--- src/rtl/bus_pkg.sv ---
// Shared types for the bus master: transaction bundle, FSM states, parity.
package bus_pkg;

    localparam int DATA_BUS_WIDTH = 32;
    localparam int ADDR_BUS_WIDTH = 8;

    localparam logic READ  = 1'b0;
    localparam logic WRITE = 1'b1;

    typedef struct packed {
        logic                      rw;
        logic [ADDR_BUS_WIDTH-1:0] addr;
        logic [DATA_BUS_WIDTH-1:0] data;
    } txn_t;

    typedef enum logic [1:0] {
        IDLE,
        WAIT_ACK,
        RESP,
        DRAIN
    } state_t;

    function automatic logic compute_parity(
        input logic [DATA_BUS_WIDTH-1:0] d
    );
        return ^d;
    endfunction

endpackage

--- src/rtl/bus_txn_fifo.sv ---
// Request queue for the bus master; DEPTH must be a power of two.
module bus_txn_fifo
    import bus_pkg::*;
#(
    parameter int DEPTH = 4
) (
    input  logic clock,
    input  logic reset,
    input  logic push,
    input  txn_t push_txn,
    input  logic pop,
    output txn_t head,
    output logic full,
    output logic empty
);

    localparam int AW = $clog2(DEPTH);

    txn_t          mem [DEPTH];
    logic [AW:0]   wptr;
    logic [AW:0]   rptr;
    logic          do_push;
    logic          do_pop;

    // Extra pointer bit distinguishes full from empty.
    assign full  = (wptr[AW] != rptr[AW]) &&
                   (wptr[AW-1:0] == rptr[AW-1:0]);
    assign empty = (wptr == rptr);

    assign do_push = push && !full;
    assign do_pop  = pop && !empty;
    assign head    = mem[rptr[AW-1:0]];

    always_ff @(posedge clock) begin
        if (reset) begin
            wptr <= '0;
            rptr <= '0;
        end else begin
            if (do_push) wptr <= wptr + 1'b1;
            if (do_pop)  rptr <= rptr + 1'b1;
        end
    end

    always_ff @(posedge clock) begin
        if (do_push) mem[wptr[AW-1:0]] <= push_txn;
    end

endmodule

--- src/rtl/bus_master_ctrl.sv ---
// Queued single-outstanding bus master with parity and ack handshake.
// Define BUS_MASTER_ACK_TIMEOUT_EN to abort WAIT_ACK after ACK_TIMEOUT.
module bus_master_ctrl
    import bus_pkg::*;
#(
    parameter int FIFO_DEPTH  = 4,
    parameter int ACK_TIMEOUT = 16
) (
    input  logic                      clock,
    input  logic                      reset,
    input  logic                      req_valid,
    output logic                      req_ready,
    input  logic                      req_rw,
    input  logic [ADDR_BUS_WIDTH-1:0] req_addr,
    input  logic [DATA_BUS_WIDTH-1:0] req_data,
    output logic                      rsp_valid,
    input  logic                      rsp_ready,
    output logic [DATA_BUS_WIDTH-1:0] rsp_data,
    output logic                      rsp_perr,
    output logic                      rsp_timeout,
    output logic [ADDR_BUS_WIDTH-1:0] bus_address,
    output logic                      bus_rb,
    output logic                      bus_wb,
    output logic [DATA_BUS_WIDTH-1:0] bus_data_out,
    output logic                      bus_parity_out,
    output logic                      bus_data_oe,
    input  logic [DATA_BUS_WIDTH-1:0] bus_data_in,
    input  logic                      bus_parity_in,
    input  logic                      bus_ack
);

    if (FIFO_DEPTH < 2) begin : g_bad_depth
        $error("FIFO_DEPTH must be >= 2");
    end
    if (ACK_TIMEOUT < 1) begin : g_bad_timeout
        $error("ACK_TIMEOUT must be >= 1");
    end

    state_t state_q, state_n;
    txn_t   head;
    txn_t   req_txn;
    logic   full, empty, pop, rd_perr;

    logic [ADDR_BUS_WIDTH-1:0] addr_n;
    logic [DATA_BUS_WIDTH-1:0] dout_n, rdata_n;
    logic rb_n, wb_n, oe_n, par_n;
    logic rvalid_n, perr_n, to_n;

`ifdef BUS_MASTER_ACK_TIMEOUT_EN
    localparam int CW = $clog2(ACK_TIMEOUT + 1);
    logic [CW-1:0] cnt_q, cnt_n;
    logic          to_q;

    assign rsp_timeout = to_q;
`else
    assign rsp_timeout = 1'b0;
`endif

    assign req_ready = !full;
    assign req_txn   = '{rw: req_rw, addr: req_addr, data: req_data};
    assign rd_perr   = compute_parity(bus_data_in) != bus_parity_in;

    bus_txn_fifo #(.DEPTH(FIFO_DEPTH)) u_fifo (
        .clock    (clock),
        .reset    (reset),
        .push     (req_valid),
        .push_txn (req_txn),
        .pop      (pop),
        .head     (head),
        .full     (full),
        .empty    (empty)
    );

    always_comb begin
        state_n  = state_q;
        pop      = 1'b0;
        addr_n   = bus_address;
        rb_n     = bus_rb;
        wb_n     = bus_wb;
        oe_n     = bus_data_oe;
        dout_n   = bus_data_out;
        par_n    = bus_parity_out;
        rvalid_n = rsp_valid;
        rdata_n  = rsp_data;
        perr_n   = rsp_perr;
        to_n     = 1'b0;
`ifdef BUS_MASTER_ACK_TIMEOUT_EN
        to_n     = to_q;
        cnt_n    = cnt_q;
`endif
        unique case (state_q)
            IDLE: begin
                if (!empty) begin
                    pop    = 1'b1;
                    addr_n = head.addr;
                    rb_n   = (head.rw == READ);
                    wb_n   = (head.rw == WRITE);
                    oe_n   = (head.rw == WRITE);
                    if (head.rw == WRITE) begin
                        dout_n = head.data;
                        par_n  = compute_parity(head.data);
                    end
`ifdef BUS_MASTER_ACK_TIMEOUT_EN
                    cnt_n  = '0;
`endif
                    state_n = WAIT_ACK;
                end
            end
            WAIT_ACK: begin
                if (bus_ack) begin
                    rb_n     = 1'b0;
                    wb_n     = 1'b0;
                    oe_n     = 1'b0;
                    rvalid_n = 1'b1;
                    to_n     = 1'b0;
                    perr_n   = bus_rb && rd_perr;
                    rdata_n  = (bus_rb && !rd_perr) ?
                               bus_data_in : '0;
                    state_n  = RESP;
                end
`ifdef BUS_MASTER_ACK_TIMEOUT_EN
                else if (cnt_q == CW'(ACK_TIMEOUT - 1)) begin
                    rb_n     = 1'b0;
                    wb_n     = 1'b0;
                    oe_n     = 1'b0;
                    rvalid_n = 1'b1;
                    to_n     = 1'b1;
                    perr_n   = 1'b0;
                    rdata_n  = '0;
                    state_n  = RESP;
                end else begin
                    cnt_n = cnt_q + 1'b1;
                end
`endif
            end
            RESP: begin
                if (rsp_ready) begin
                    rvalid_n = 1'b0;
                    state_n  = bus_ack ? DRAIN : IDLE;
                end
            end
            // A lingering ack must fall before the next issue.
            DRAIN: begin
                if (!bus_ack) state_n = IDLE;
            end
            default: state_n = IDLE;
        endcase
    end

    always_ff @(posedge clock) begin
        if (reset) begin
            state_q        <= IDLE;
            bus_address    <= '0;
            bus_rb         <= 1'b0;
            bus_wb         <= 1'b0;
            bus_data_oe    <= 1'b0;
            bus_data_out   <= '0;
            bus_parity_out <= 1'b0;
            rsp_valid      <= 1'b0;
            rsp_data       <= '0;
            rsp_perr       <= 1'b0;
        end else begin
            state_q        <= state_n;
            bus_address    <= addr_n;
            bus_rb         <= rb_n;
            bus_wb         <= wb_n;
            bus_data_oe    <= oe_n;
            bus_data_out   <= dout_n;
            bus_parity_out <= par_n;
            rsp_valid      <= rvalid_n;
            rsp_data       <= rdata_n;
            rsp_perr       <= perr_n;
        end
    end

`ifdef BUS_MASTER_ACK_TIMEOUT_EN
    always_ff @(posedge clock) begin
        if (reset) begin
            cnt_q <= '0;
            to_q  <= 1'b0;
        end else begin
            cnt_q <= cnt_n;
            to_q  <= to_n;
        end
    end
`else
    logic unused_to;
    assign unused_to = to_n;
`endif

endmodule

--- config.mk ---
export PLATFORM = asap7
export DESIGN_NAME = bus_master_ctrl
export DESIGN_NICKNAME = d
export VERILOG_FILES = /design/src/rtl/bus_pkg.sv /design/src/rtl/bus_txn_fifo.sv /design/src/rtl/bus_master_ctrl.sv
export SDC_FILE = /design/constraint.sdc
export NUM_CORES = 1
export LEC_CHECK = 0
export BUFFER_PORTS_ARGS = -buffer_cell BUFx2_ASAP7_75t_R
export CELL_PAD_IN_SITES_DETAIL_PLACEMENT = 1
export CELL_PAD_IN_SITES_GLOBAL_PLACEMENT = 2
export CORE_MARGIN = 3
export CORE_UTILIZATION = 25
export CORNER = BC
export CTS_CLUSTER_SIZE = 20
export DETAILED_ROUTE_END_ITERATION = 10
export HOLD_SLACK_MARGIN = 6.0
export PLACE_DENSITY_LB_ADDON = 0.1
export SYNTH_ARGS = -nofsm -noshare
export SYNTH_HDL_FRONTEND = slang
export SYNTH_HIERARCHICAL = 1
export SYNTH_MINIMUM_KEEP_SIZE = 0
export SYNTH_SLANG_ARGS = --single-unit
--- constraint.sdc ---
# times in ps, capacitances in fF
create_clock -name clock -period 363 [get_ports clock]
set_input_delay 72.6 -clock clock [delete_from_list [all_inputs] [get_ports clock]]
set_output_delay 72.6 -clock clock [all_outputs]
set_load 3 [all_outputs]
== Yosys cells after proc, flatten, opt, wreduce, memory -nomap -nowiden ==
Memories as Yosys holds them, arrays and structs flattened. A register that Yosys moved wholly into a read port is not among the register bits.
Index checks and enable logic that the tools add are counted.
Widths: inputs -> output; s select.

* Add/sub/neg operators: 2
* Equal/unequal tests: 11
* Multiplexer cells: 21
* Bitwise operators: 2
* Reduce and logical (&&, ||, !) cells: 19

{| class="wikitable"
|+ Operators by type and width
! operator !! number
|-
| $reduce_xor 32->1 || 2
|-
| $mux 32 || 1
|-
| $mux 2 || 7
|-
| $mux 1 || 9
|-
| $reduce_and 3->1 || 3
|-
| $ne 2x2->1 const B || 4
|-
| $pmux 2 s4 || 1
|-
| $add 3x1->3 const B || 2
|-
| $pmux 1 s2 || 3
|-
| $logic_and 1x1->1 || 5
|-
| $eq 2x2->1 const B || 2
|-
| $reduce_and 2->1 || 2
|-
| $reduce_and 4->1 || 1
|-
| $reduce_bool 2->1 || 2
|-
| $eq 3x3->1 || 1
|-
| $logic_not 1->1 || 3
|-
| $eq 2x1->1 const B || 1
|-
| $eq 2x2->1 || 1
|-
| $logic_not 2->1 || 1
|-
| $ne 1x1->1 || 2
|-
| $not 1->1 || 2
|}

* Register bits: 85
* Bits in writable memories: 164
* Input bits: 79
* Output and inout bits: 80
* Memories: 1

{| class="wikitable"
|+ Memories
! name !! words !! width !! rd ports !! clocked after Yosys merged registers in !! wr ports !! RTL line !! text
|-
| u_fifo.mem || 4 || 41 || 1 || 1 || 1 || bus_txn_fifo.sv:19 || <nowiki>txn_t mem [DEPTH];</nowiki>
|}

== Depth between registers and ports, before layout ==
Gate-level depths: netlist of run 1.

* Word-level depth: 6
* Gate-level depth with buffers: 11
* Gate-level depth less buffers: 9

== Cells and area by module ==
Netlist of run 1, hierarchy kept.

{| class="wikitable"
|+ By module, submodules not included
! module !! instances !! cells each !! area an instance (µm²) !! sequential area each (µm²)
|-
| bus_txn_fifo || 1 || 957 || 121.291 || 50.155
|-
| bus_master_ctrl || 1 || 392 || 53.786 || 23.036
|}

== Worst setup path before layout of run 1 ==
No wires, ideal clock.

* Path type: flip-flop to flip-flop
* Start: reg (tool-made name)
* End: reg bus_parity_out
* Arrival: 271.0 ps
* Data required time: 347.8 ps
* Setup slack: 76.8 ps
* Stages on the path, launching flop included: 12
* Period minus slack after synthesis: 286.2 ps
* Cells stage by stage: DFFHQNx1 BUFx2 BUFx2 NAND2x1 OA211x2 AO21x1 XOR2x2 XNOR2x2 XNOR2x2 XNOR2x2 XNOR2x2 OA211x2

{| class="wikitable"
|+ RTL lines
! what !! RTL line !! text
|-
| end signal: assignment || bus_master_ctrl.sv:169 || <nowiki>bus_parity_out <= par_n;</nowiki>
|-
| end: declaration || bus_master_ctrl.sv:25 || <nowiki>output logic bus_parity_out,</nowiki>
|}

==> results.sh, run 1 <==
export IMPL_ys_flop_type="DFFHQNx1"
export IMPL_critical_path_max_fanout=44
export IMPL_finalClockSkew_ps=5.871
export IMPL_grt_total_usage_pct=5.847
export IMPL_r2r_setup_slack_ps=54
export IMPL_cap_violations=0
export IMPL_synth_nets=1428
export IMPL_syn_area_per_cell_um2=0.1298
export IMPL_cts_root_buf="BUFx8"
export IMPL_cts_clk_slew_worst_paths_ps=14
export IMPL_core_um2=691.6
export IMPL_hold_buffers=0
export IMPL_place_inst=1664
export IMPL_die_area_um2=1054
export IMPL_postRouteAntennaNets=0
export IMPL_grt_overflow=0
export IMPL_dieHeight_um=32.46
export IMPL_fmax_mhz=3237
export IMPL_fin_crit_sh_pct=85.12
export IMPL_area_growth_pct=9.901
export IMPL_critPathCaptureType="register"
export IMPL_place_gp_congestion=0.5236
export IMPL_hold_viol_final=0
export IMPL_grt_pass1_wl_um=7558
export IMPL_clk_insertion_delay_late_ps=67
export IMPL_synthCells=1349
export IMPL_reg2reg_to="bus_parity_out$_SDFFE_PP0P_"
export IMPL_dr_wl_m4_um=337
export IMPL_drt_iter0_markers=171
export IMPL_min_period_ps=309.0
export IMPL_max_slew_margin_pct=40.57
export IMPL_startpoint_type="register"
export IMPL_placement_rows=97
export IMPL_min_to="rsp_data[8]$_SDFFE_PP0P_"
export IMPL_synth_warnings=33
export IMPL_worstPathArrival_ps=368
export IMPL_grt_max_degree=89
export IMPL_setup_viol=0
export IMPL_final_cell_mix="DFFHQNx1 (248), INVx1 (215), BUFx2 (162)"
export IMPL_port_buffers=157
export IMPL_vias=11993
export IMPL_status="finished, final reports clean"
export IMPL_routed_wl_um=5276
export IMPL_dpl_hpwl_um=3382
export IMPL_layout_drive_gt1_share_pct=39.89
export IMPL_start_util_pct=25.32
export IMPL_hold_class="input pin to register"
export IMPL_clkSinkCount=251
export IMPL_drc=0
export IMPL_seq_area_frac_synth_pct=41.81
export IMPL_required_ps=422
export IMPL_die_x_um=32.46
export IMPL_drv_slew=0
export IMPL_min_path_cells=2
export IMPL_cts_resized=0
export IMPL_ir_worst_vdd_mv=7.048
export IMPL_final_nets=1519
export IMPL_powerDensity_nw_per_um2=26170
export IMPL_post_drt_via_cell_ratio=7.088
export IMPL_first_global_vias=11416
export IMPL_layout_cells_non_filler=1692
export IMPL_setup_tns_ps=0
export IMPL_postCtsSetupRepairBufs=0
export IMPL_synth_distinct_cells=34
export IMPL_firstDrtPassIters=4
export IMPL_ys_async_sr_fraction_pct=0
export IMPL_m3_length_um=2376
export IMPL_cts_tree="done"
export IMPL_ys_ff_latch=251
export IMPL_diodes=0
export IMPL_netlist_area_um2=175.1
export IMPL_htree_levels=1
export IMPL_worstSetupPathType="register to register"
export IMPL_final_common_cell="DFFHQNx1"
export IMPL_clk_path_buf_depth=3
export IMPL_min_from="bus_data_in[8]"
export IMPL_rr_worst_depth=9
export IMPL_cts_buffers=17
export IMPL_p_leak_nw=117.6
export IMPL_drt_m2_wl_um=2344
export IMPL_rsz0062_at_grt="no"
export IMPL_tightest_slew_ps=190.2
export IMPL_ios=159
export IMPL_wl_per_cell_um=3.118
## power by group
part	leakage [nW]	switching (mW)	internal [mW]
logic	72.2	1.04	1.32
registers	39.6	0.153	1.67
clock network	5.90	0.396	0.453
total	118	1.59	3.44
## sequential cells by signal, summed over array words and instances (netlist names), named ones only
register,count
u_fifo/mem,164
bus_data_out,32
rsp_data,32
bus_address,8
u_fifo/rptr,3
u_fifo/wptr,3
state_q,2
bus_data_oe,1
bus_parity_out,1
bus_rb,1
rsp_perr,1
rsp_valid,1
## layout make-up
cell class | count | area, µm²
clock inverters | 1 | 0.1021
fillers | 3656 | 499.2
clock buffers | 27 | 6.080
tie cells | 1 | 0.04374
repair buffers | 188 | 14.86
flip-flops and latches | 251 | 73.25
inverters | 215 | 9.404
multi-input cells | 766 | 81.59
well taps | 243 | 7.086
## Yosys cell counts (all sizes together) (2+ instances only)
master	instances	area (µm²)
DFFHQN	251	73.19
INV	215	9.404
AO21	160	15.00
OA21	127	12.96
NAND2	126	11.02
BUF	116	10.85
AND4	83	8.471
OA211	82	9.564
XNOR2	62	10.13
OR4	42	4.287
AO32	32	3.907
OR3	12	1.079
XOR2	9	1.473
NOR2	7	0.6124
AND3	6	0.6415
AND2	5	0.4374
AOI21	4	0.4666
AO31	2	0.4666
OA31	2	0.4374
## kinds of logic (layout without fill, tap and decap cells)
| family | after synthesis | in the layout | share of synthesized area (%) |
|---|---|---|---|
| compound gates | 411 | 411 | 24.60 |
| other cells | 1 | 1 | 0.02498 |
| simple gates | 284 | 284 | 15.37 |
| buf+inv | 331 | 431 | 11.57 |
| xor+xnor | 71 | 71 | 6.629 |
| flops | 251 | 251 | 41.81 |
## stage by stage
stage	total power, mW	utilization, %	hold WS (ps)	area (µm²)	setup slack [ps]
after global routing	5.235	27.82	17.48	192.4	47.32
after CTS	5.103	27.82	17.51	192.4	58.55
final	5.035	27.82	22.41	192.4	54.03
after detailed placement	4.252	26.93	36.45	186.2	53.09
after global placement	4.264	26.93	35.77	186.2	52.10
after floorplan	3.929	-	34.32	175.1	76.82
## how the worst max path moves through the flow
| stage | start | endpoint | slack, ps | cells past startpoint |
|---|---|---|---|---|
| 2_1_floorplan | register | bus_parity_out$_SDFFE_PP0P_ | 77 | 11 |
| 3_3_place_gp | register | bus_parity_out$_SDFFE_PP0P_ | 52 | 10 |
| 3_5_place_dp | register | bus_parity_out$_SDFFE_PP0P_ | 53 | 10 |
| 4_1_cts | register | bus_parity_out$_SDFFE_PP0P_ | 59 | 9 |
| 5_1_grt | register | bus_parity_out$_SDFFE_PP0P_ | 47 | 9 |
| 6_report | register | bus_parity_out$_SDFFE_PP0P_ | 54 | 9 |
## worst max-delay path, cell delays in order, from the launching register on
cell,delay [ps]
DFFHQNx3,66
BUFx6f,27
OA211x2,38
AO21x1,19
XNOR2x2,22
XNOR2x2,26
XNOR2x2,21
XNOR2x2,25
XNOR2x2,20
OA211x2,18
## layer usage
metal / part of all wire (%) / global-route usage [%]
M5: 4.2 / 1.621
M4: 6.4 / 1.798
M7: 0 / 0
M2: 44 / 13.67
M3: 45 / 11.34
M6: 0 / 0
No activity file was read; power rests on OpenSTA's default activity.
==> run 2: changes to the inputs <==
==> constraint.sdc (replaced) <==
# times in ps, capacitances in fF
create_clock -name clock -period 350 [get_ports clock]
set_input_delay 70 -clock clock [delete_from_list [all_inputs] [get_ports clock]]
set_output_delay 70 -clock clock [all_outputs]
set_load 3 [all_outputs]
==> run 2 against run 1 <==
  * Clock power rose by 11%
  * Core utilization up 0.088 points
  * Register-to-register slack barely moved
  * Final area increased by 0.32%
  * Combinational power up 4%
  * Critical path type unchanged
  * Largest cell class unchanged
==> results.sh, run 2 (same netlist as run 1, synthesis figures left out) <==
export IMPL_status="finished, final reports clean"
export IMPL_grt_overflow=0
export IMPL_setup_viol=0
export IMPL_ir_worst_vdd_mv=7.788
export IMPL_hold_class="input pin to register"
export IMPL_port_buffers=157
export IMPL_area_growth_pct=10.25
export IMPL_rsz0062_at_grt="no"
export IMPL_placement_rows=97
export IMPL_drt_iter0_markers=184
export IMPL_crit_path_max_incr_delay_ps=54
export IMPL_cts_buffers=17
export IMPL_cpLargestDelayFamily="XOR/XNOR gates"
export IMPL_grt_pass1_wl_um=7511
export IMPL_powerDensity_nw_per_um2=27410
export IMPL_dieHeight_um=32.46
export IMPL_postRouteAntennaNets=0
export IMPL_htree_levels=1
export IMPL_drt_m2_wl_um=2317
export IMPL_wl_per_cell_um=3.119
export IMPL_cts_tree="done"
export IMPL_final_nets=1521
export IMPL_critPathCaptureType="register"
export IMPL_clk_path_buf_depth=3
export IMPL_place_gp_congestion=0.5261
export IMPL_cts_root_buf="BUFx8"
export IMPL_hold_viol_final=0
export IMPL_layout_drive_gt1_share_pct=39.93
export IMPL_core_um2=691.6
export IMPL_critical_path_max_fanout=48
export IMPL_fin_crit_sh_pct=84.97
export IMPL_max_slew_margin_pct=52.70
export IMPL_critical_path_cell_chain="BUFx6f > OA211x2 > AO21x1 > XNOR2x2 > XNOR2x2 > XNOR2x2 > XNOR2x2 > XNOR2x2 > OA211x2"
export IMPL_worstPathArrival_ps=356
export IMPL_p_clk_share_pct=17.7
export IMPL_post_drt_via_cell_ratio=7.157
export IMPL_crit_slowest_cell="DFFHQNx3"
export IMPL_fin_hold_ws_ps=19.97
export IMPL_firstDrtPassIters=4
export IMPL_p_comb_share_pct=46.5
export IMPL_final_common_cell="DFFHQNx1"
export IMPL_ios=159
export IMPL_startpoint_type="register"
export IMPL_setup_tns_ps=0
export IMPL_finalClockSkew_ps=7.993
export IMPL_tightest_slew_ps=151.3
export IMPL_grt_max_degree=89
export IMPL_drc=0
export IMPL_min_period_ps=297.4
export IMPL_grt_total_usage_pct=5.806
export IMPL_vias=12116
export IMPL_largest_register_ffs=164
export IMPL_routed_wl_um=5281
export IMPL_switching_share_pct=31.39
export IMPL_fmax_mhz=3362
export IMPL_start_util_pct=25.32
export IMPL_worstSetupPathType="register to register"
export IMPL_routed_top_layer="M5"
export IMPL_required_ps=408
export IMPL_cts_clk_slew_worst_paths_ps=13
export IMPL_hold_buffers=0
export IMPL_dr_wl_m4_um=364
export IMPL_cts_resized=0
export IMPL_diodes=0
export IMPL_first_global_vias=11285
export IMPL_cap_violations=0
export IMPL_final_cell_mix="DFFHQNx1 (248), INVx1 (215), BUFx2 (161)"
export IMPL_p_leak_nw=118.2
export IMPL_p_seq_share_pct=35.7
export IMPL_m3_length_um=2362
export IMPL_critPathBufInv=1
export IMPL_cpMostUsedCell="XNOR2x2"
export IMPL_die_x_um=32.46
export IMPL_clk_insertion_delay_late_ps=69
export IMPL_die_area_um2=1054
export IMPL_power_internal_mw=3.630
export IMPL_switching_power_mw=1.661
export IMPL_drv_slew=0
export IMPL_dpl_hpwl_um=3448
export IMPL_postCtsSetupRepairBufs=0
export IMPL_clkSinkCount=251
run 2: layout make-up:
type	instances	area [µm²]
repair buffers	190	14.97
tie cells	1	0.04374
multi-input cells	766	81.59
clock buffers	27	6.678
fillers	3658	498.5
well taps	243	7.086
flip-flops and latches	251	73.25
inverters	215	9.404
run 2: layer usage:
| metal | GRT usage (%) | vias to the layer above |
|---|---|---|
| M5 | 1.726 | 0 |
| M6 | 0 | 0 |
| M3 | 11.17 | 413 |
| M4 | 1.864 | 122 |
| M2 | 13.49 | 6861 |
| M7 | 0 | - |
| M1 | - | 4720 |
run 2: worst paths after layout:
check,cells after the start,startpoint,slack (ps),end
min,2,bus_data_in[1],20,rsp_data[1]$_SDFFE_PP0P_
min reg2reg,1,rsp_perr$_SDFFE_PP0P_,37,rsp_perr$_SDFFE_PP0P_
max reg2reg,9,register,53,bus_parity_out$_SDFFE_PP0P_
max,9,register,53,bus_parity_out$_SDFFE_PP0P_
run 2: power groups by stage:
| stage | logic [mW] | clock network, mW | registers (mW) |
|---|---|---|---|
| after floorplan | 2.16 | 0 | 1.91 |
| after detailed placement | 2.49 | 0 | 1.93 |
| final | 2.46 | 0.939 | 1.89 |
| after global routing | 2.60 | 0.989 | 1.91 |
| after global placement | 2.50 | 0 | 1.93 |
| after CTS | 2.50 | 0.959 | 1.89 |
run 2: through the flow:
stage | power (mW) | setup WS, ps | cells | util [%] | cell area, µm²
final | 5.291 | 52.60 | 1693 | 27.91 | 193.0
after global routing | 5.492 | 43.88 | 1693 | 27.91 | 193.0
after CTS | 5.354 | 57.23 | 1693 | 27.91 | 193.0
after detailed placement | 4.419 | 52.66 | 1666 | 26.95 | 186.3
after global placement | 4.430 | 53.00 | 1666 | 26.95 | 186.3
after floorplan | 4.075 | 63.82 | 1349 | - | 175.1
==> run 3: changes to the inputs <==
==> constraint.sdc (replaced) <==
# times in ps, capacitances in fF
create_clock -name clock -period 290 [get_ports clock]
set_input_delay 58 -clock clock [delete_from_list [all_inputs] [get_ports clock]]
set_output_delay 58 -clock clock [all_outputs]
set_load 3 [all_outputs]
==> run 3 against run 2 <==
  * Non-clock buffer count increased by 68
  * Count of clock-buffer cells in the layout decreased by 2
  * Global-route usage fell by 0.076 points
  * Clock skew fell by 1.9 ps
  * Combinational power grew 25%
  * Routed wire length decreased by 1.7%
  * Core utilization grew 0.92 points
  * Critical path depth is 2 higher
  * Register-to-register slack lost 50 ps
  * Clock power grew 14%
  * Critical path type unchanged
==> results.sh, run 3 (same netlist as run 1, synthesis figures left out) <==
export IMPL_min_period_ps=287.8
export IMPL_ir_worst_vdd_mv=13.25
export IMPL_startpoint_type="register"
export IMPL_power_mw=6.436
export IMPL_required_ps=348
export IMPL_tightest_slew_ps=186.5
export IMPL_post_drt_via_cell_ratio=6.905
export IMPL_final_nets=1589
export IMPL_place_gp_congestion=0.5331
export IMPL_die_area_um2=1054
export IMPL_dieHeight_um=32.46
export IMPL_grt_overflow=0
export IMPL_powerDensity_nw_per_um2=32280
export IMPL_final_common_cell="DFFHQNx1"
export IMPL_grt_total_usage_pct=5.730
export IMPL_cap_violations=0
export IMPL_drt_iter0_markers=199
export IMPL_design_area_um2=199.4
export IMPL_firstDrtPassIters=4
export IMPL_hold_viol_final=0
export IMPL_max_slew_margin_pct=41.71
export IMPL_rsz0062_at_grt="yes"
export IMPL_hold_class="input pin to register"
export IMPL_p_leak_nw=125.0
export IMPL_cts_buffers=17
export IMPL_cts_root_buf="BUFx8"
export IMPL_critical_path_max_fanout=19
export IMPL_first_global_vias=11495
export IMPL_htree_levels=1
export IMPL_layout_drive_gt1_share_pct=42.79
export IMPL_status="finished, final reports clean"
export IMPL_grt_pass1_wl_um=7472
export IMPL_cts_clk_slew_worst_paths_ps=15
export IMPL_final_cell_mix="DFFHQNx1 (248), INVx1 (215), BUFx2 (198)"
export IMPL_core_um2=691.6
export IMPL_start_util_pct=25.32
export IMPL_postRouteAntennaNets=0
export IMPL_drv_slew=0
export IMPL_routed_wl_um=5189
export IMPL_worstPathArrival_ps=346
export IMPL_die_x_um=32.46
export IMPL_critPathCaptureType="register"
export IMPL_cts_tree="done"
export IMPL_area_growth_pct=13.89
export IMPL_placement_rows=97
export IMPL_finalClockSkew_ps=6.096
export IMPL_wl_per_cell_um=2.945
export IMPL_postCtsSetupRepairBufs=0
export IMPL_placed_area_um2=189.8
export IMPL_dpl_hpwl_um=3523
export IMPL_largest_register_ffs=164
export IMPL_worstSetupPathType="register to register"
export IMPL_diodes=0
export IMPL_ios=159
export IMPL_clk_insertion_delay_late_ps=66
export IMPL_setup_viol=0
export IMPL_fin_crit_sh_pct=99.22
export IMPL_drc=0
export IMPL_clk_path_buf_depth=3
export IMPL_fmax_mhz=3475
export IMPL_vias=12166
export IMPL_port_buffers=157
export IMPL_grt_max_degree=89
export IMPL_clkSinkCount=251
run 3: timing repair:
| item | in CTS | in global routing |
|---|---|---|
| gates resized for setup | 0 | 6 |
| endpoints found under the setup margin | 0 | 1 |
| endpoints found under the hold margin | 37 | 0 |
| hold buffers | 37 | 0 |
run 3: layer usage:
layer  vias to the layer above  wire (µm)  track usage, %
M2                        6808       2289           13.37
M4                         119        313           1.583
M5                           0        227           1.666
M7                           -          0               0
M1                        4855          -               -
M3                         384       2359           11.20
M6                           0          0               0
run 3: metrics by stage:
step           instances  util (%)  TNS (ps)  hold WS (ps)  setup WS (ps)
2_1_floorplan       1349         -         0         34.32          3.816
3_3_place_gp        1696     27.44    -2.336         35.28         -2.336
3_5_place_dp        1696     27.44    -3.071         36.48         -3.071
4_1_cts             1761     28.76         0         6.010         0.8193
5_1_grt             1762     28.83    -5.005         6.766         -5.005
6_report            1762     28.83         0         9.423          2.248
run 3: path summary, 6_finish.rpt:
path	from	to	slack, ps	cells past startpoint
worst min-delay path	req_data[13]	u_fifo/mem[0][13]$_DFFE_PP_	9	2
worst max-delay path	register	bus_parity_out$_SDFFE_PP0P_	2	11
worst max register to register	register	bus_parity_out$_SDFFE_PP0P_	2	11
worst min register to register	rsp_perr$_SDFFE_PP0P_	rsp_perr$_SDFFE_PP0P_	36	1
run 3: worst max-delay path: stages, from the launching register on:
cell and delay (ps):
DFFHQNx3 52, BUFx6f 19, BUFx6f 20, NAND2x1 7, OA211x2 25, AO21x1 19, XNOR2x2 22, XNOR2x2 25
XNOR2x2 21, XNOR2x2 25, XNOR2x2 20, OA211x2 18
run 3: area by class of cell:
| cell class | count | area [µm²] |
|---|---|---|
| fill | 3709 | 492.2 |
| multi-input combinational | 766 | 81.71 |
| sequential | 251 | 73.25 |
| timing repair buffer | 258 | 21.51 |
| inverter | 215 | 9.404 |
| tap | 243 | 7.086 |
| clock buffer | 25 | 5.934 |
| clock inverter | 3 | 0.4666 |
| tie | 1 | 0.04374 |
run 3: where the power goes:
group	switching, mW	total [mW]	leakage [nW]	internal (mW)
combinational	1.33	3.08	79.5	1.75
clock	0.508	1.07	5.92	0.563
sequential	0.195	2.28	39.6	2.09
total	2.03	6.44	125	4.41
